==> src/rtl/second_int_pkg.sv <==
`default_nettype none
// ============================================================================
// second_int_pkg : shared types, defaults and clamp-bound helpers
// Rev 1.0
// ============================================================================
package second_int_pkg;

    localparam int DEF_IN_W  = 13;
    localparam int DEF_OUT_W = 16;

    typedef enum logic [2:0] {
        S_WAIT   = 3'b001,
        S_CALC   = 3'b010,
        S_FINISH = 3'b100
    } state_t;

    function automatic longint sat_hi(input int w);
        return (longint'(1) <<< (w - 1)) - 1;
    endfunction

    function automatic longint sat_lo(input int w);
        return -(longint'(1) <<< (w - 1));
    endfunction

endpackage
`default_nettype wire

==> src/rtl/second_int_if.sv <==
`default_nettype none
// ============================================================================
// second_int_if : enable/finish handshake bus of the second-order integrator
// Rev 1.0
// ============================================================================
interface second_int_if #(
    parameter int IN_W  = 13,
    parameter int OUT_W = 16
) ();

    logic                    clr;
    logic                    en_second_int;
    logic signed [IN_W-1:0]  dif_data;
    logic signed [OUT_W-1:0] int_data;
    logic                    int_finish;
    logic                    sat_flag;

    modport master (
        output clr,
        output en_second_int,
        output dif_data,
        input  int_data,
        input  int_finish,
        input  sat_flag
    );

    modport slave (
        input  clr,
        input  en_second_int,
        input  dif_data,
        output int_data,
        output int_finish,
        output sat_flag
    );

endinterface
`default_nettype wire

==> src/rtl/second_int_sat.sv <==
`default_nettype none
// ============================================================================
// second_int_sat : combinational saturating narrowing clamp with overflow flag
// Rev 1.0
// ============================================================================
module second_int_sat
    import second_int_pkg::*;
#(
    parameter int IN_W  = 19,
    parameter int OUT_W = 16
) (
    input  wire logic signed [IN_W-1:0]  value,
    output logic signed [OUT_W-1:0]      clamped,
    output logic                         ovf
);

    localparam logic signed [OUT_W-1:0] c_hi = OUT_W'(sat_hi(OUT_W));
    localparam logic signed [OUT_W-1:0] c_lo = OUT_W'(sat_lo(OUT_W));

    logic [IN_W-OUT_W:0] w_top;

    // The value fits iff every bit above the output sign bit equals it.
    always_comb begin
        w_top   = value[IN_W-1:OUT_W-1];
        ovf     = !((&w_top) || (~|w_top));
        clamped = value[OUT_W-1:0];
        if (ovf) begin
            clamped = value[IN_W-1] ? c_lo : c_hi;
        end
    end

endmodule
`default_nettype wire

==> src/rtl/second_int.sv <==
`default_nettype none
// ============================================================================
// second_int : second-order integrator, y[n] = 2*y[n-1] - y[n-2] + d[n]
// Rev 1.0
// ============================================================================
module second_int
    import second_int_pkg::*;
#(
    parameter int IN_W  = DEF_IN_W,
    parameter int OUT_W = DEF_OUT_W
) (
    input  wire logic   clk,
    input  wire logic   rst_n,
    second_int_if.slave bus
);

    localparam int W = OUT_W + 3;

    state_t                  r_state;
    state_t                  w_state_nxt;
    logic                    w_load;
    logic signed [OUT_W-1:0] r_y1;
    logic signed [OUT_W-1:0] r_y2;
    logic signed [OUT_W-1:0] r_data;
    logic                    r_finish;
    logic                    r_sat;
    logic signed [W-1:0]     w_v;
    logic signed [OUT_W-1:0] w_v_sat;
    logic                    w_ovf;

    always_ff @(posedge clk) begin
        if (!rst_n) begin
            r_state <= S_WAIT;
        end else if (bus.clr) begin
            r_state <= S_WAIT;
        end else begin
            r_state <= w_state_nxt;
        end
    end

    always_comb begin
        w_state_nxt = S_WAIT;
        w_load      = 1'b0;
        case (r_state)
            S_WAIT:   w_state_nxt = bus.en_second_int ? S_CALC : S_WAIT;
            S_CALC: begin
                w_load      = 1'b1;
                w_state_nxt = S_FINISH;
            end
            S_FINISH: w_state_nxt = S_WAIT;
            default:  w_state_nxt = S_WAIT;
        endcase
    end

    // Three guard bits cover 2*y1 - y2 + d without wrap before the clamp.
    assign w_v = ({{3{r_y1[OUT_W-1]}}, r_y1} <<< 1)
               - {{3{r_y2[OUT_W-1]}}, r_y2}
               + {{(W-IN_W){bus.dif_data[IN_W-1]}}, bus.dif_data};

    second_int_sat #(
        .IN_W  (W),
        .OUT_W (OUT_W)
    ) u_sat (
        .value   (w_v),
        .clamped (w_v_sat),
        .ovf     (w_ovf)
    );

    always_ff @(posedge clk) begin
        if (!rst_n || bus.clr) begin
            r_y1     <= '0;
            r_y2     <= '0;
            r_data   <= '0;
            r_finish <= 1'b0;
            r_sat    <= 1'b0;
        end else begin
            r_finish <= w_load;
            if (w_load) begin
                r_data <= w_v_sat;
                r_y2   <= r_y1;
                r_y1   <= w_v_sat;
                if (w_ovf) begin
                    r_sat <= 1'b1;
                end
            end
        end
    end

    assign bus.int_data   = r_data;
    assign bus.int_finish = r_finish;
    assign bus.sat_flag   = r_sat;

endmodule
`default_nettype wire

==> src/flat_wrapper.sv <==
// flat-port wrapper written by rule: the top's interface ports become plain ports
module second_int_flat import second_int_pkg::*;
#(
    parameter int IN_W  = DEF_IN_W,
    parameter int OUT_W = DEF_OUT_W
)
  (clk, rst_n, bus_clr, bus_en_second_int, bus_dif_data, bus_int_data, bus_int_finish, bus_sat_flag);
  second_int_if #(.IN_W(IN_W), .OUT_W(OUT_W)) bus_i ();
  input  wire logic clk;
  input  wire logic rst_n;
  input wire logic [$bits(bus_i.clr)-1:0] bus_clr;
  input wire logic [$bits(bus_i.en_second_int)-1:0] bus_en_second_int;
  input wire logic [$bits(bus_i.dif_data)-1:0] bus_dif_data;
  output wire logic [$bits(bus_i.int_data)-1:0] bus_int_data;
  output wire logic [$bits(bus_i.int_finish)-1:0] bus_int_finish;
  output wire logic [$bits(bus_i.sat_flag)-1:0] bus_sat_flag;
  assign bus_i.clr = bus_clr;
  assign bus_i.en_second_int = bus_en_second_int;
  assign bus_i.dif_data = bus_dif_data;
  assign bus_int_data = bus_i.int_data;
  assign bus_int_finish = bus_i.int_finish;
  assign bus_sat_flag = bus_i.sat_flag;
  second_int #(.IN_W(IN_W), .OUT_W(OUT_W)) u_core (.clk(clk), .rst_n(rst_n), .bus(bus_i));
endmodule
==> config.mk <==
export PLATFORM = ihp-sg13g2
export DESIGN_NAME = second_int_flat
export DESIGN_NICKNAME = d
export VERILOG_FILES = /design/src/rtl/second_int_pkg.sv /design/src/rtl/second_int_if.sv /design/src/rtl/second_int_sat.sv /design/src/rtl/second_int.sv /design/src/flat_wrapper.sv
export SDC_FILE = /design/constraint.sdc
export NUM_CORES = 1
export LEC_CHECK = 0
export ABC_AREA = 1
export BUFFER_PORTS_ARGS = -buffer_cell sg13g2_buf_1
export CORE_ASPECT_RATIO = 1.2
export CORE_UTILIZATION = 50
export DETAILED_ROUTE_END_ITERATION = 7
export GPL_TIMING_DRIVEN = 1
export HOLD_SLACK_MARGIN = 0.05
export PLACE_DENSITY = 0.79
export SLEW_MARGIN = 20
export SYNTH_ARGS = -nofsm -noshare
export SYNTH_HDL_FRONTEND = slang
export SYNTH_SLANG_ARGS = --single-unit
==> constraint.sdc <==
create_clock -name clk -period 6.65 [get_ports clk]
set_input_delay 0 -clock clk [delete_from_list [all_inputs] [get_ports clk]]
set_output_delay 0 -clock clk [all_outputs]
set_load 0.01 [all_outputs]
; After elaboration in Yosys (flattened, before gate mapping)
; Cells that the tools add are included.
; W data, S select, Z words.
[word_totals]
output_inout_bits = 18
word_cells = 24
in_bits = 17
register_bits = 37
[op_classes]
reduce_logical = 8
n_eq_ne = 2
n_bitwise = 2
n_addsub = 2
muxes = 5
[ops]
columns = operator, n
row1 = $mux W16, 2
row2 = $add A19 B19 Y19, 1
row3 = $sub A17 B16 Y18, 1
row4 = $pmux W3 S2, 1
row5 = $reduce_and A4 Y1, 1
row6 = $reduce_or A4 Y1, 1
row7 = $eq A3 B1 Y1 const B, 1
row8 = $eq A3 B2 Y1 const B, 1
row9 = $logic_not A1 Y1, 2
row10 = $logic_or A1 B1 Y1, 2
row11 = $mux W2, 1
row12 = $not A1 Y1, 2
row13 = $reduce_and A2 Y1, 1
row14 = $reduce_or A2 Y1, 1
row15 = $mux W1, 1

; Depth between registers and ports, before layout
; Gate-level depths: netlist of run 1.
[depth]
depth_word = 7
ltp_mapped = 34

; Hierarchy
; Synthesis of run 1 repeated with hierarchy kept, for this count alone.
[hier_totals]
cells_unflattened = 380
hier_area_um2 = 4966.0
[by_module_without_submodules]
columns = mod, instances, area_per_inst_um2, seq_area_each_um2, cells_each
row1 = second_int, 1, 4490.6, 1812.6, 327
row2 = second_int_sat, 1, 475.4, 0.0, 53

; Least setup slack after synthesis of run 1
; Ideal clock, no wire load.
[synth_path]
path_kind = register -> register
startpoint = register u_core.bus.int_data[1] (netlist name)
endpoint = register u_core.r_data[10], in the netlist u_core.bus.int_data[10]
period_less_slack_ps = 2393
slack_ps = 4257
setup_time_ps = 123
n_path_buf = 1
t_arrival_ps = 2270
path_stages_with_launch = 25
cell_sequence = dfrbpq_1 -> xnor2_1 -> nor2b_2 -> nor2b_2 -> nand2_2 -> nand3_1 -> nand2_2 -> nand3_1 -> nand3_1 -> nand3_1 -> nand2_1 -> nand3_1 -> nand2_1 -> nand3_1 -> nand2_1 -> nand3_1 -> nand2_2 -> xnor2_1 -> xnor2_1 -> nand3_1 -> nand2_1 -> nand3_1 -> a21oi_2 -> buf_8 -> a21oi_2
[synth_rtl]
columns = item, line_no
row1 = end signal: assignment, second_int.sv:79  ; r_data <= w_v_sat;
row2 = end: declaration, second_int.sv:24  ; logic signed [OUT_W-1:0] r_data;

==> results of run 1 <==
## routing by layer
layer	routed length, um	global-route usage	vias up
Metal5	0	0	-
Metal4	363	0.000498	0
Metal3	3650	0.101	48
Metal2	4910	0.191	1119
Metal1	-	-	1481
## critical path, delay by kind of cell (launching register included)
family,cells,cell delay (ns)
and+or+nand+nor,22,1.85
buffers and inverters,2,0.33
xor gates and xnor gates,1,0.11
DFF,1,0.25
AOI/OAI and AO/OA,3,0.35
## cells in the mapped netlist (9+ instances only)
master    count  area (um2)
xor2_1       10         145
buf_1         9        65.3
dfrbpq_1     37        1810
o21ai_1      34         308
nand2b_1     13         118
nand2_1     101         733
a21oi_1      30         272
xnor2_1      24         348
nor2_1       34         247
a21oi_2      13         189
inv_1        50         272
nand3_1      22         200
nor2b_1      10        90.7
## stage by stage
stage           util  hold slack [ns]  total power [mW]  instance area [um2]  worst slack [ns]
5_1_grt        0.596            0.105             0.479                 5780              3.29
3_3_place_gp   0.577            0.178             0.355                 5600              3.76
6_report       0.596           0.0721             0.459                 5780              3.63
4_1_cts        0.596           0.0628             0.463                 5780              3.63
3_5_place_dp   0.577            0.181             0.356                 5600              3.66
2_1_floorplan      -            0.105             0.347                 5360              4.26
## power groups by stage
stage          clock network (mW)  logic [mW]  registers, mW
5_1_grt                     0.118      0.0595          0.301
4_1_cts                     0.109      0.0519          0.302
3_3_place_gp                    0      0.0499          0.305
6_report                    0.105      0.0520          0.302
3_5_place_dp                    0      0.0509          0.306
2_1_floorplan                   0      0.0419          0.305
## state kept, by name, indices dropped and copies added (netlist names)
name	cells
u_core.bus.int_data	16
u_core.r_y2	16
u_core.r_state	3
u_core.bus.int_finish	1
u_core.bus.sat_flag	1
## how the worst max path moves through the flow
stage | from | endpoint | cells after the start
2_1_floorplan | u_core.bus.int_data[1] | u_core.bus.int_data[10] | 24
3_3_place_gp | u_core.bus.int_data[0] | u_core.bus.int_data[10] | 28
3_5_place_dp | u_core.bus.int_data[0] | u_core.bus.int_data[10] | 28
4_1_cts | u_core.bus.int_data[0] | u_core.bus.int_data[10] | 28
5_1_grt | u_core.bus.int_data[1] | u_core.bus.int_data[10] | 27
6_report | u_core.bus.int_data[0] | u_core.bus.int_data[6] | 28
## final cells by class
type                       instances  area (um2)
fill                             583        3920
timing repair buffer              51         388
inverter                          52         287
sequential                        37        1810
tie                               37         269
clock buffer                       9         131
clock inverter                     3        16.3
multi-input combinational        312        2880
## cell families after synthesis
| logic type | synth area share |
|---|---|
| XOR/XNOR | 0.0968 |
| AND/OR/NAND/NOR | 0.304 |
| AO/OA/AOI/OAI | 0.164 |
| other | 0.00142 |
| buffers and inverters | 0.0783 |
| flip-flops | 0.356 |
==> reports/results.ini, run 1 <==
[cts]
cts_buffer_depth=2
post_cts_resized=0
clock_sinks=37
clk_pin_slew_ns=0.04
clkLatencyLatePin_ns=0.23
cts_max_level=3
cts_tree=built
hold_buffers=2
cts-root-buf=buf_4
cts_made_buffers=9
post-cts-setup-buffer-count=0

[layout]
layout_common_cells=nand2_1, inv_1, buf_1
layout_commonest_cell=nand2_1
layout-drive-gt1-share=0.0619
syn2layout_area_growth_pct=13.4
antenna_cells=0
nets=517
fin_cells=501

[global_route]
grt_pass1_wl_um=14900
grt_max_degree=9
grt_antenna_before_repair=0
track_usage=0.0709
grt_overflow=0
grt_pass1_vias=2634

[floorplanning]
core.rowCount=28
die_h_um=146
start_util=0.525
taps=0
die_area_um2=18500
io_pins=35
core_um2=9700
die_w_um=127

[pwr]
pwr-share-clk=0.229
power_frac_seq=0.658
ir_worst_vdd_mv=0.744
comb_power_share=0.113
p_sw_uw=87.7
internal_power_uw=371
switching_share=0.191
powerDensity_nw_per_um2=79.4
p_leak_nw=259

[placement]
io_buffers=34
hpwl_um=7220
place.gp.congestion=0.494
dp_cells=487

[yosys]
synth_flop_cell=dfrbpq_1
ys_seq_elements=37
ys_warn_count=1
syn-instance-count=413
ys_seq_area_frac=0.356
ys_types=25
syn_avg_cell_area_um2=12.3
netlist_area_um2=5100

[routing]
wl_per_cell_um=17.8
detail_route.iter0.violations=145
wl_um=8920
num_vias=2648
dr.pass1.iters=6
antenna_left=0
via_per_inst=5.29
drc=0

[timing]
fin_setup_tns_ns=0
setup_viol=0
drv_slew=0
max_freq_mhz=331
maxSlewHeadroom=0.858
worst_pin_slew_ns=0.356
fin_worst_skew_ns=0.00824
drv_fanout=0
fin_crit_ns=3.02
hold_viol_final=0
rsz0062_at_grt=false
post-route-period-util=0.455

[hold_path]
min_to=u_core.bus.int_data[0]
hp-start=bus_clr
holdPathStages=4
hold_class=in -> reg

[worst_setup_path]
critPathMaxStageDelay_ns=0.27
endpoint_kind=register
crit_required_ns=6.75
critPathMaxFanout=8
r2r.worst_path.cells=28
cp.arrival_ns=3.12
reg2reg_slack_ns=3.63
startpoint_type=register
path_common_cell=nand2_1
r2r_start=u_core.bus.int_data[0]
cp_slowest_cell=buf_1
criticalPathCategory=reg -> reg
worst_r2r_endpoint=u_core.bus.int_data[6]

[status]
status=completed

[job]
max-cap-violations=0

(Power assumes the default switching activity.)
==> run 2, diff against run 1 <==
--- a/config.mk
+++ b/config.mk
@@ -5,14 +5,14 @@
 export SDC_FILE = /design/constraint.sdc
 export NUM_CORES = 1
 export LEC_CHECK = 0
-export ABC_AREA = 1
+export ABC_AREA = 0
 export BUFFER_PORTS_ARGS = -buffer_cell sg13g2_buf_1
 export CORE_ASPECT_RATIO = 1.2
 export CORE_UTILIZATION = 50
 export DETAILED_ROUTE_END_ITERATION = 7
 export GPL_TIMING_DRIVEN = 1
 export HOLD_SLACK_MARGIN = 0.05
-export PLACE_DENSITY = 0.79
+export PLACE_DENSITY = 0.8
 export SLEW_MARGIN = 20
 export SYNTH_ARGS = -nofsm -noshare
 export SYNTH_HDL_FRONTEND = slang
==> constraint.sdc (replaced) <==
create_clock -name clk -period 2.6 [get_ports clk]
set_input_delay 0 -clock clk [delete_from_list [all_inputs] [get_ports clk]]
set_output_delay 0 -clock clk [all_outputs]
set_load 0.01 [all_outputs]
==> run 2 against run 1 <==
- the flow now finishes with violations (setup timing)
- global-route usage rose by 2.0 points
- final cell count up 36%
- die area increased by 25%
- total power rose to 2.6 times the previous value
- clock-buffer cell count stayed put
- routed wire length rose by 74%
- critical path depth fell by 13
- critical endpoint is now u_core.bus.int_data[9]
- largest power group unchanged
- highest routed layer is now Metal5
==> reports/results.ini, run 2 <==
[routing]
dr.pass1.iters=5  ; -1
wl_per_cell_um=22.8  ; +28%
num_vias=4261  ; +61%
via_per_inst=6.25  ; +18%
wl_um=15600  ; +74%
antenna_left=0  ; unchanged
detail_route.iter0.violations=338  ; +130%
drc=0  ; unchanged

[yosys]
synth_top_area_frac=0.265  ; -0.0902
post-synth-top-area-cell=dfrbpq_1
syn_avg_cell_area_um2=13.2  ; +6.8%
ys_warn_count=1  ; unchanged
yosysMostFrequentCell=nand2_1
ys_seq_elements=37  ; unchanged
synth.area.mux_share=0.0274  ; +0.0274
netlist_area_um2=6830  ; +34%
synth_xor_area_frac=0.0850  ; -0.0118
synth_comb_area_leader=simple AND/OR/NAND/NOR gates
synthTopCellsByCount=nand2_1, o21ai_1, a21oi_1, dfrbpq_1, nor2_1
syn-instance-count=518  ; +25%
ys_types=43  ; +72%
synth-simple-area-share=0.329  ; +0.0253
synth_area_leaders=dfrbpq_1, nand2_1, xnor2_1
synth_compound_gate_area_share=0.201  ; +0.0365
ys_seq_area_frac=0.265  ; -0.0902
synth_flop_cell=dfrbpq_1

[layout]
layout_common_cells=buf_1, nand2_1, o21ai_1
syn2layout_area_growth_pct=18.5
layout_commonest_cell=buf_1
nets=698  ; +35%
layout-drive-gt1-share=0.110  ; +0.0481
regArea_um2=1820  ; +0.30%
multi_input_area_um2=4450  ; +55%
fillers=738  ; +27%
antenna_cells=0  ; unchanged
fin_cells=682  ; +36%

[floorplanning]
core.rowCount=33  ; +18%
die_area_um2=23100  ; +25%
start_util=0.516  ; -0.00927
die_h_um=163  ; +12%
io_pins=35  ; unchanged
die_w_um=142  ; +11%
taps=0  ; unchanged
core_um2=13200  ; +36%

[timing]
drv_slew=0  ; unchanged
fin_crit_ns=2.71  ; -0.311 ns
worst_pin_slew_ns=0.279  ; -0.0775 ns
whs_ns=0.0636  ; -0.00847 ns
setup_viol=15  ; +15
post-route-period-util=1.04  ; +0.589
fin_worst_skew_ns=0.00847  ; +0.000228 ns
rsz0062_at_grt=true
maxSlewHeadroom=0.889  ; +0.0309
drv_fanout=0  ; unchanged
max_freq_mhz=369  ; +11%
layout_setup_ws_ns=-0.114  ; -3.74 ns
hold_viol_final=0  ; unchanged

[cts]
cts_buffer_depth=2  ; unchanged
cts_tree=built
clk_pin_slew_ns=0.05  ; about the same
clock_sinks=37  ; unchanged
cts-root-buf=buf_4
cts_made_buffers=9  ; unchanged
clkLatencyLatePin_ns=0.23  ; about the same
cts_max_level=3  ; unchanged

[pwr]
p_leak_nw=359  ; +39%
total_power_mw=1.17  ; +160%
powerDensity_nw_per_um2=145  ; +82%
ir_worst_vdd_mv=1.88  ; +150%

[placement]
dp_cells=625  ; +28%
place.gp.congestion=0.478  ; -3.2%
hpwl_um=11800  ; +63%
io_buffers=34  ; unchanged

[global_route]
grt_pass1_vias=3987  ; +51%
grt_antenna_before_repair=0  ; unchanged
grt_util_metal4=0.00561  ; +0.00511
grt_busiest_layer=Metal2
grt_max_degree=9  ; unchanged
grt_overflow=0  ; unchanged
grt_pass1_wl_um=24400  ; +64%
track_usage=0.0913  ; +0.0203
grtUsagemetal3=0.129  ; +0.0272
use_metal2=0.245  ; +0.0535

[worst_setup_path]
criticalPathCategory=reg -> reg
critPathMaxStageDelay_ns=0.27  ; about the same
path_buf_inv=2  ; unchanged
cp_cell_sequence=nand2b_1 > nand4_1 > buf_2 > a22oi_1 > mux2_2 > or3_1 > o21ai_1 > nor4_2 > a221oi_1 > or3_1 > a22oi_1 > or3_2 > o21ai_1 > buf_4 > a21oi_1
cp_slowest_cell=a221oi_1
endpoint_kind=register
startpoint_type=register
crit_required_ns=2.70  ; -4.05 ns
critPathTopFamily=compound AO/OA/AOI/OAI gates
cp.arrival_ns=2.82  ; -0.30 ns
critPathMaxFanout=6  ; -2

[status]
violations=setup timing
status=finished with violations

[hold_path]
hold_class=in -> reg

[job]
max-cap-violations=0  ; unchanged

[run 2: where the power goes]
group / total, mW / switching [mW] / internal (mW)
clock network: 0.281 / 0.150 / 0.131
logic: 0.119 / 0.0684 / 0.0507
registers: 0.770 / 0.00124 / 0.769
[run 2: cells by family after synthesis]
group,count (synthesis)
AOI/OAI and AO/OA,129
other,1
xor gates and xnor gates,40
DFF,37
muxes,10
and+or+nand+nor,241
buffers and inverters,60
[run 2: repair_timing]
item	4_1_cts	5_1_grt
setup buffers	18	24
hold endpoints to repair	8	0
pin swaps	19	26
hold buffers	4	0
resized for setup	9	15
setup endpoints to repair	16	16
[run 2: layout make-up]
| class | count | share of cell area |
|---|---|---|
| multi-input combinational | 420 | 0.550 |
| sequential | 37 | 0.225 |
| timing repair buffer | 155 | 0.160 |
| tie | 37 | 0.0332 |
| clock buffer | 9 | 0.0161 |
| inverter | 21 | 0.0141 |
| clock inverter | 3 | 0.00202 |
[run 2: path summary, 6_finish.rpt]
path	startpoint	endpoint	slack (ns)	cells past startpoint
max	u_core.r_y2[2]	u_core.bus.int_data[9]	-0.11	15
min	bus_dif_data[1]	u_core.bus.int_data[1]	0.06	4
max reg2reg	u_core.r_y2[2]	u_core.bus.int_data[9]	-0.11	15
min reg2reg	u_core.r_state[2]	u_core.r_state[1]	0.27	1
[run 2: layer usage]
layer	vias to the layer above	wire (um)	part of all wire
Metal2	1911	8030	0.52
Metal1	2116	-	-
Metal5	-	60	0.0039
Metal3	227	6120	0.39
Metal4	7	1350	0.087
[run 2: through the flow]
| stage | setup slack, ns | setup TNS [ns] | utilization | area (um2) |
|---|---|---|---|---|
| 2_1_floorplan | 0.111 | 0 | - | 7090 |
| 3_3_place_gp | -0.132 | -0.962 | 0.561 | 7420 |
| 3_5_place_dp | -0.214 | -2.18 | 0.561 | 7420 |
| 4_1_cts | 0.000641 | 0 | 0.592 | 7830 |
| 5_1_grt | -0.305 | -4.04 | 0.611 | 8090 |
| 6_report | -0.114 | -1.15 | 0.611 | 8090 |
[run 2: worst min-delay path, stage by stage]
cell and delay, ns:
buf_1 0.08, xnor2_1 0.07, nand3_1 0.06, a21oi_2 0.06
==> run 3, diff against run 2 <==
--- a/config.mk
+++ b/config.mk
@@ -5,14 +5,14 @@
 export SDC_FILE = /design/constraint.sdc
 export NUM_CORES = 1
 export LEC_CHECK = 0
-export ABC_AREA = 0
+export ABC_AREA = 1
 export BUFFER_PORTS_ARGS = -buffer_cell sg13g2_buf_1
 export CORE_ASPECT_RATIO = 1.2
 export CORE_UTILIZATION = 50
 export DETAILED_ROUTE_END_ITERATION = 7
 export GPL_TIMING_DRIVEN = 1
 export HOLD_SLACK_MARGIN = 0.05
-export PLACE_DENSITY = 0.8
+export PLACE_DENSITY = 0.82
 export SLEW_MARGIN = 20
 export SYNTH_ARGS = -nofsm -noshare
 export SYNTH_HDL_FRONTEND = slang
==> run 3 against run 2 <==
- the run still ends with setup timing unresolved
- sequential share of layout area increased by 5.3 points
- utilization increased by 6.2 points
- routed wire length decreased by 29%
==> reports/results.ini, run 3 (synthesis gave the netlist of run 1 again) <==
[status]
status=finished with violations
violations=setup timing

[cts]
cts_max_level=3  ; unchanged
clock_sinks=37  ; unchanged
clkLatencyLatePin_ns=0.23  ; about the same
cts_buffer_depth=2  ; unchanged
clk_pin_slew_ns=0.04  ; about the same
cts_made_buffers=9  ; unchanged
cts-root-buf=buf_4
cts_tree=built

[timing]
hold_viol_final=0  ; unchanged
drv_slew=0  ; unchanged
post-route-period-util=1.06  ; +0.0209
layout_setup_ws_ns=-0.168  ; -0.0543 ns
setup_viol=16  ; +1
fin_worst_skew_ns=0.00918  ; +0.000712 ns
rsz0062_at_grt=true
max_freq_mhz=361  ; -2.0%
maxSlewHeadroom=0.888  ; about the same
drv_fanout=0  ; unchanged
worst_pin_slew_ns=0.280  ; +0.00156 ns
fin_crit_ns=2.77  ; +0.0543 ns
whs_ns=0.148  ; +0.0848 ns

[worst_setup_path]
reg2reg_slack_ns=-0.17  ; -0.05 ns
crit_end=u_core.bus.int_data[1]
worst_r2r_endpoint=u_core.bus.int_data[1]
r2r_start=u_core.bus.int_data[0]
cp_slowest_cell=dfrbpq_2
r2r.worst_path.cells=27  ; +12
endpoint_kind=register
cp.arrival_ns=2.88  ; +0.06 ns
critPathTopFamily=simple AND/OR/NAND/NOR gates
path_buf_inv=3  ; +1
critPathMaxFanout=4  ; -2
crit_required_ns=2.71  ; about the same
startpoint_type=register
critPathMaxStageDelay_ns=0.22  ; -0.05 ns
criticalPathCategory=reg -> reg
crit_cells=27  ; +12
crit_start=u_core.bus.int_data[0]

[pwr]
p_sw_uw=248  ; +13%
ir_worst_vdd_mv=1.98  ; +5.2%
power_frac_seq=0.629  ; -0.029
p_leak_nw=233  ; -35%
internal_power_uw=980  ; +3.2%
switching_share=0.202  ; +0.0144
powerDensity_nw_per_um2=188  ; +30%
pwr-share-clk=0.216  ; -0.024
comb_power_share=0.156  ; +0.054

[floorplanning]
taps=0  ; unchanged
start_util=0.525  ; +0.00927
core.rowCount=28  ; -15%
die_h_um=146  ; -11%
die_w_um=127  ; -10%
core_um2=9700  ; -27%
io_pins=35  ; unchanged
die_area_um2=18500  ; -20%

[routing]
via_per_inst=5.50  ; -12%
metal2_length_um=6010  ; -25%
num_vias=3134  ; -26%
antenna_left=0  ; unchanged
wl_metal3_um=4150  ; -32%
detail_route.iter0.violations=222  ; -34%
wl_metal4_um=827  ; -39%
wl_um=11000  ; -29%
drc=0  ; unchanged
dr.pass1.iters=4  ; -1
wl_per_cell_um=19.3  ; -15%

[placement]
place.gp.congestion=0.480  ; +0.46%
hpwl_um=7480  ; -37%
io_buffers=34  ; unchanged
dp_cells=501  ; -20%

[layout]
regArea_um2=1820  ; unchanged
layout_commonest_cell=buf_1
syn2layout_area_growth_pct=28.3
fillers=499  ; -32%
multi_input_area_um2=3000  ; -33%
nets=586  ; -16%
fin_cells=570  ; -16%
layout_common_cells=buf_1, nand2_1, inv_1
antenna_cells=0  ; unchanged
final_core_util=0.674  ; +0.0625
layout-drive-gt1-share=0.137  ; +0.0269

[global_route]
track_usage=0.0823  ; -0.00895
grt_pass1_wl_um=17600  ; -28%
grt_pass1_vias=3050  ; -24%
grt_antenna_before_repair=0  ; unchanged
grt_overflow=0  ; unchanged
grt_max_degree=9  ; unchanged

[job]
max-cap-violations=0  ; unchanged

[hold_path]
hold_class=in -> reg

## run 3: per-layer routing
| layer | global-route usage | vias up | part of all wire |
|---|---|---|---|
| Metal3 | 0.116 | 160 | 0.38 |
| Metal4 | 0.00125 | 0 | 0.075 |
| Metal2 | 0.224 | 1357 | 0.55 |
| Metal5 | 0 | - | 0 |
| Metal1 | - | 1617 | - |
## run 3: area by class of cell
type                            instances  area share
Multi-Input combinational cell        312       0.459
Timing Repair Buffer                  120       0.155
Inverter                               52      0.0447
Clock inverter                          3     0.00250
Sequential cell                        37       0.278
Tie cell                               37      0.0411
Clock buffer                            9      0.0200
## run 3: metrics by stage
stage	instance area, um2	setup TNS [ns]	worst slack, ns	power, mW
after floorplan	5360	0	0.207	0.888
after global placement	5720	-0.358	-0.0391	0.919
after detailed placement	5720	-1.81	-0.131	0.923
after CTS	6310	-0.0560	-0.0219	1.20
after global routing	6540	-7.17	-0.461	1.28
final	6540	-2.48	-0.168	1.23
## run 3: worst min-delay path by stage
stage | start | end | slack (ns) | depth (start not counted)
2_1_floorplan | bus_en_second_int | u_core.r_state[1] | 0.10 | 2
3_3_place_gp | bus_en_second_int | u_core.r_state[1] | 0.19 | 3
3_5_place_dp | bus_en_second_int | u_core.r_state[1] | 0.20 | 3
4_1_cts | bus_dif_data[2] | u_core.bus.int_data[2] | 0.15 | 6
5_1_grt | bus_dif_data[2] | u_core.bus.int_data[2] | 0.18 | 6
6_report | bus_dif_data[2] | u_core.bus.int_data[2] | 0.15 | 6
## run 3: repair_timing
action / 4_1_cts / 5_1_grt
hold endpoints to repair: 5 / 0
setup buffers: 43 / 13
resized for setup: 13 / 37
setup endpoints to repair: 16 / 17
pin swaps: 10 / 17
hold buffers: 5 / 0
## run 3: tightest hold or removal path: stages
cell     delay, ns
buf_1         0.07
nor2_2        0.06
nor2b_1       0.05
xnor2_1       0.07
nand2_1       0.06
a21oi_2       0.05
## run 3: power groups by stage
stage / combinational, mW / clock, mW / sequential [mW]
final: 0.191 / 0.265 / 0.772
after global routing: 0.210 / 0.294 / 0.772
after CTS: 0.157 / 0.271 / 0.772
after detailed placement: 0.142 / 0 / 0.781
after global placement: 0.138 / 0 / 0.781
after floorplan: 0.107 / 0 / 0.781
